$ cat src/rtl/fifo_pkg.sv
// Shared constants and Gray-code helpers for both pointer handlers of the asynchronous FIFO.
package fifo_pkg;

  localparam int FIFO_PTR_WIDTH = 3;
  localparam int DEPTH          = 2 ** FIFO_PTR_WIDTH;

  // Helpers work on a 32-bit container; callers zero-extend and truncate to their pointer width.
  function automatic logic [31:0] bin2gray(input logic [31:0] bin);
    return bin ^ (bin >> 1);
  endfunction

  function automatic logic [31:0] gray2bin(input logic [31:0] gray);
    logic [31:0] bin;
    bin = gray;
    for (int s = 1; s < 32; s = s * 2) begin
      bin = bin ^ (bin >> s);
    end
    return bin;
  endfunction

endpackage

$ cat src/rtl/rptr_handler_gray2bin.sv
// Combinational Gray-to-binary converter; each binary bit is the XOR of all Gray bits at or above it.
module gray2bin #(
  parameter int WIDTH = 4
) (
  input  logic [WIDTH-1:0] gray,
  output logic [WIDTH-1:0] bin
);

  for (genvar i = 0; i < WIDTH; i++) begin : g_bit
    assign bin[i] = ^gray[WIDTH-1:i];
  end

endmodule

$ cat src/rtl/rptr_handler.sv
// Read-side pointer/status block of the asynchronous FIFO: binary and Gray read pointers,
// empty / almost-empty flags, conservative fill count and a sticky underflow flag, all in rclk.
module rptr_handler
  import fifo_pkg::*;
#(
  parameter int PTR_WIDTH = FIFO_PTR_WIDTH,
  parameter int AE_THRESH = 1
) (
  input  logic                 rclk,
  input  logic                 rrst,
  input  logic                 r_en,
  input  logic [PTR_WIDTH:0]   g_wptr_sync,
  input  logic                 underflow_clr,
  output logic [PTR_WIDTH:0]   b_rptr,
  output logic [PTR_WIDTH:0]   g_rptr,
  output logic                 empty,
  output logic                 almost_empty,
  output logic [PTR_WIDTH:0]   rd_count,
  output logic                 underflow
);

  localparam int PW = PTR_WIDTH + 1;

  logic          rd_accept;
  logic [PW-1:0] b_wptr_conv;
  logic [PW-1:0] b_rptr_next;
  logic [PW-1:0] g_rptr_next;
  logic [PW-1:0] rd_count_next;
  logic          empty_next;
  logic          almost_empty_next;

  gray2bin #(.WIDTH(PW)) u_wptr_g2b (
    .gray (g_wptr_sync),
    .bin  (b_wptr_conv)
  );

  // The registered empty gates reads, so a read never races the flag it depends on.
  assign rd_accept         = r_en && !empty;
  assign b_rptr_next       = b_rptr + PW'(rd_accept);
  assign g_rptr_next       = PW'(bin2gray(32'(b_rptr_next)));
  assign empty_next        = (g_rptr_next == g_wptr_sync);
  assign rd_count_next     = b_wptr_conv - b_rptr_next;
  assign almost_empty_next = (32'(rd_count_next) <= 32'(AE_THRESH));

  always_ff @(posedge rclk) begin
    if (rrst) begin
      b_rptr       <= '0;
      g_rptr       <= '0;
      empty        <= 1'b1;
      almost_empty <= 1'b1;
      rd_count     <= '0;
      underflow    <= 1'b0;
    end else begin
      b_rptr       <= b_rptr_next;
      g_rptr       <= g_rptr_next;
      empty        <= empty_next;
      almost_empty <= almost_empty_next;
      rd_count     <= rd_count_next;
      // Set has priority over clear when both happen on the same edge.
      if (r_en && empty) begin
        underflow <= 1'b1;
      end else if (underflow_clr) begin
        underflow <= 1'b0;
      end
    end
  end

endmodule

$ cat config.mk
export PLATFORM = ihp-sg13g2
export DESIGN_NAME = rptr_handler
export DESIGN_NICKNAME = d
export VERILOG_FILES = /design/src/rtl/fifo_pkg.sv /design/src/rtl/rptr_handler_gray2bin.sv /design/src/rtl/rptr_handler.sv
export SDC_FILE = /design/constraint.sdc
export NUM_CORES = 1
export LEC_CHECK = 0
export BUFFER_PORTS_ARGS = -buffer_cell sg13g2_buf_2
export CAP_MARGIN = 25
export CORE_MARGIN = 20
export CORE_UTILIZATION = 40
export DETAILED_ROUTE_END_ITERATION = 16
export HOLD_SLACK_MARGIN = 0.08
export PLACE_DENSITY = 0.57
export SYNTH_ARGS = -nofsm -noshare
export SYNTH_HDL_FRONTEND = slang
export SYNTH_HIERARCHICAL = 1
export SYNTH_SLANG_ARGS = --single-unit
$ cat constraint.sdc
create_clock -name rclk -period 2 [get_ports rclk]
set_clock_uncertainty 0.2 [all_clocks]
set_input_delay 0.3 -clock rclk [delete_from_list [all_inputs] [get_ports rclk]]
set_output_delay 0.3 -clock rclk [all_outputs]
set_load 0.02 [all_outputs]
==> summary by stage <==
Placed design
The number of I/O port buffers is 22. The congestion estimate from routability-driven global placement came to 0.4893. The placed instances occupy a cell area of 0.002094 mm2. After legalization and detailed placement, the total HPWL measured 2662 um. Timing analysis after detailed placement gives a worst setup slack of 240.1 ps. The cell count after placement is 164.

Global route
The initial antenna violation count is 0. The number of global-route vias before repair is 885. The wire length of the first global-routing pass is 5126 um.

Entering global routing, the biggest net connects 9 pins. The aggregate global routing overflow is 0. The all-layer global routing usage is 3.965%.

Synthesis
The count of unique library cells instantiated by Yosys is 28. The dominant cell type by area after synthesis is sg13g2_dfrbpq_1. Among all cell types in the netlist, the one instantiated most often is sg13g2_nor2_1.

In the synthesized netlist the dominant register cell turns out to be sg13g2_dfrbpq_1. The post-synthesis area per instance is 14.25 um2. After synthesis the netlist holds a flip-flop and latch count of 14. The Yosys step of the flow raised 4 warnings. In this run the cell area of the synthesized design comes to 0.001838 mm2. Synthesis produced a netlist whose cell count is 129. Sequential elements use 37.32% of the synthesized area. Yosys attributes the largest share of cell area to sg13g2_dfrbpq_1 37%, sg13g2_xnor2_1 10%, sg13g2_nor2_1 7.9%.

Ranked by instance count, the synthesized netlist is headed by 20 x sg13g2_nor2_1, 14 x sg13g2_dfrbpq_1, 13 x sg13g2_xnor2_1, 9 x sg13g2_nand2_1, 9 x sg13g2_o21ai_1. The share of the synthesized area in the top cell type is 37.32%.

Route
The violation count after the first detailed-route iteration is 56. The overall routed net length is 3152 um. The first detailed-routing pass took 4 iterations. The Metal4 routed wirelength is 87 um.

After detailed routing, the average wire length per cell comes to 18.87 um. The number of design rule violations left after detail routing is 0. The Metal2 wire length is 1750 um. For this block, the via count after detailed routing is 895. The routed design uses 1314 um of Metal3 wire. The detail-routed via count per cell is 5.359. The number of nets with antenna violations after detailed routing is 0.

Clocking
In this run the clock root is driven by a sg13g2_buf_2. The post-cts gate resize count is 0. The CTS sink count is 14.

TritonCTS built the clock tree. The number of hold buffers added after CTS is 0. Clock-pin slew was measured on the worst setup and hold paths at 70 ps. The later-pin clock latency in the skew report is 170 ps. The buffers inserted during post-CTS setup optimization is 0.

The number of buffers on the longest clock path is 2. The number of clock buffers inserted by TritonCTS is 3. CTS built an H-tree with a depth of 1.

Finish
For this run, the number of standard cells in the final layout without fillers is 167. The share of final-layout standard cells stronger than drive strength 1 is 16.17%. The repair_antennas step left the layout with diodes totalling 0.

Once layout is complete, the utilization of the core stands at 49.12%. The number of nets in the finished design is 177. The area of all placed cells without fillers is 0.002121 mm2. The area overhead of the layout relative to synthesis is 15.40%.

Timing
The max-fanout violation count was 0. The sum of negative setup slack is 0 ps. The worst hold slack after final layout is 93.55 ps.

The number of pins with negative max-slew slack in the final report is 0. The relative slew slack is 87.99%. Once routing completed, OpenROAD measured the worst setup slack at 410.4 ps. Static timing analysis puts the maximum clock frequency at 0.6291 GHz.

Setup violations remaining at the end of the flow were counted as 0. The worst path needs 1590 ps of the cycle, external delays included. For the pin with the worst max-slew slack, the measured transition is 301.1 ps. In the finished design, the share of the clock period the worst path needs comes to 79.48%. The final hold violation count is 0. Setup repair after global routing left no endpoint under its margin.

Critical path
The kind of launch point of the worst setup path is a primary input. Among all stages on the critical path, the largest delay is contributed by sg13g2_a221oi_1. The beginning of the critical path is g_wptr_sync[3].

The data arrival time at the worst-slack endpoint is 1430 ps. The cell family contributing the most delay on the critical path is compound AO/OA/AOI/OAI gates. The worst register-to-register path begins at b_rptr[0].

The worst setup path is captured at a flop. In this run the worst setup path terminates at rd_count[3]. The critical path goes through buf_2 > xor2_1 > xnor2_1 > nand2b_1 > a221oi_1 > a21o_1 > a21oi_1 > nor3_1. The reg-to-reg critical path endpoint is rd_count[3]. The worst endpoint required time is 1850 ps. The worst setup path is of the in -> reg kind. Together, buffers and inverters on the worst path number 1. The largest single stage delay on the critical path is 290 ps.

The number of cells on the worst reg-to-reg path is 6. For flop-to-flop paths, the worst setup slack is 570 ps. The logic depth of the worst setup path including buffers is 8. The largest fanout on the critical path is 7.

Power
The peak ir drop on the vdd network is 1.143 mV. The completed layout was analyzed and its total power is 620.5 uW. In this run the static leakage power is 143.3 nW. The total power divided by cell area is 292.6 mW/mm2.

Flow run
Max-cap violations in this run came to 0.

Outcome
The run finished with clean final reports.

Die
The die is 107.8 um tall. The row count is 17. The die outline area is 0.01162 mm2.

The floorplan core area is 0.004318 mm2. Pin placement for this block handled 23 I/O pins. The floorplan step set the die width to 107.8 um. The starting utilization of the core area is 42.56%. For this floorplan the total number of well-tap instances is 0.

Hold path
In this run the worst hold path is classified as in -> reg. The instance count along the most critical hold path is 2.
-- layout make-up --
class,instances,area (um2)
flip-flops and latches,14,685.8
repair buffers,30,257.6
tie cells,14,101.6
fillers,274,2197
inverters,7,38.10
multi-input cells,99,1011
clock buffers,3,27.22
-- layout by cell type (no fill, tap or decap), types with 2 or more instances in the layout --
cell             netlist  routed
sg13g2_nand2b_1        7       7
sg13g2_nor2_1         20      20
sg13g2_tiehi           1      14
sg13g2_or2_1           2       2
sg13g2_nor3_1          5       5
sg13g2_xnor2_1        13      13
sg13g2_a22oi_1         2       2
sg13g2_nor2b_1         3       3
sg13g2_a21oi_1         4       4
sg13g2_a221oi_1        4       4
sg13g2_inv_1           7       7
sg13g2_buf_1           4       8
sg13g2_and3_1          2       2
sg13g2_nor4_1          3       3
sg13g2_buf_2           0      25
sg13g2_nand3_1         4       4
sg13g2_xor2_1          5       5
sg13g2_o21ai_1         9       9
sg13g2_dfrbpq_1       14      14
sg13g2_nand2_1         9       9
-- where the power goes --
group | total [mW] | switching (mW) | internal, mW
clock | 0.0830 | 0.0527 | 0.0302
combinational | 0.132 | 0.0769 | 0.0554
sequential | 0.405 | 0.00534 | 0.400
total | 0.621 | 0.135 | 0.486
-- per-layer routing --
layer	track usage, %	part of all wire (%)
Metal2	10.60	56
Metal4	0	2.8
Metal5	0	0
Metal3	5.861	42
-- flip-flops by register name, summed over array words and instances, names as in the netlist --
signal and count:
almost_empty 1, rd_count 4, g_rptr 3, empty 1, underflow 1, b_rptr 4
-- cell families after synthesis --
kind of cell           synth area share [%]
XOR/XNOR                              14.22
buffers and inverters                 7.305
AND/OR/NAND/NOR                       28.33
multiplexers                         0.9872
flip-flops                            37.32
AO/OA/AOI/OAI                         11.45
other                                0.3949
-- worst min path at each step --
| stage | start | slack [ps] | endpoint |
|---|---|---|---|
| after global placement | underflow | 90 | underflow |
| after global routing | rrst | 90 | g_rptr[2] |
| after CTS | rrst | 90 | rd_count[2] |
| after detailed placement | underflow | 100 | underflow |
| final | rrst | 90 | b_rptr[2] |
| after floorplan | underflow | 140 | underflow |
No activity file was read; power rests on OpenSTA's default activity.
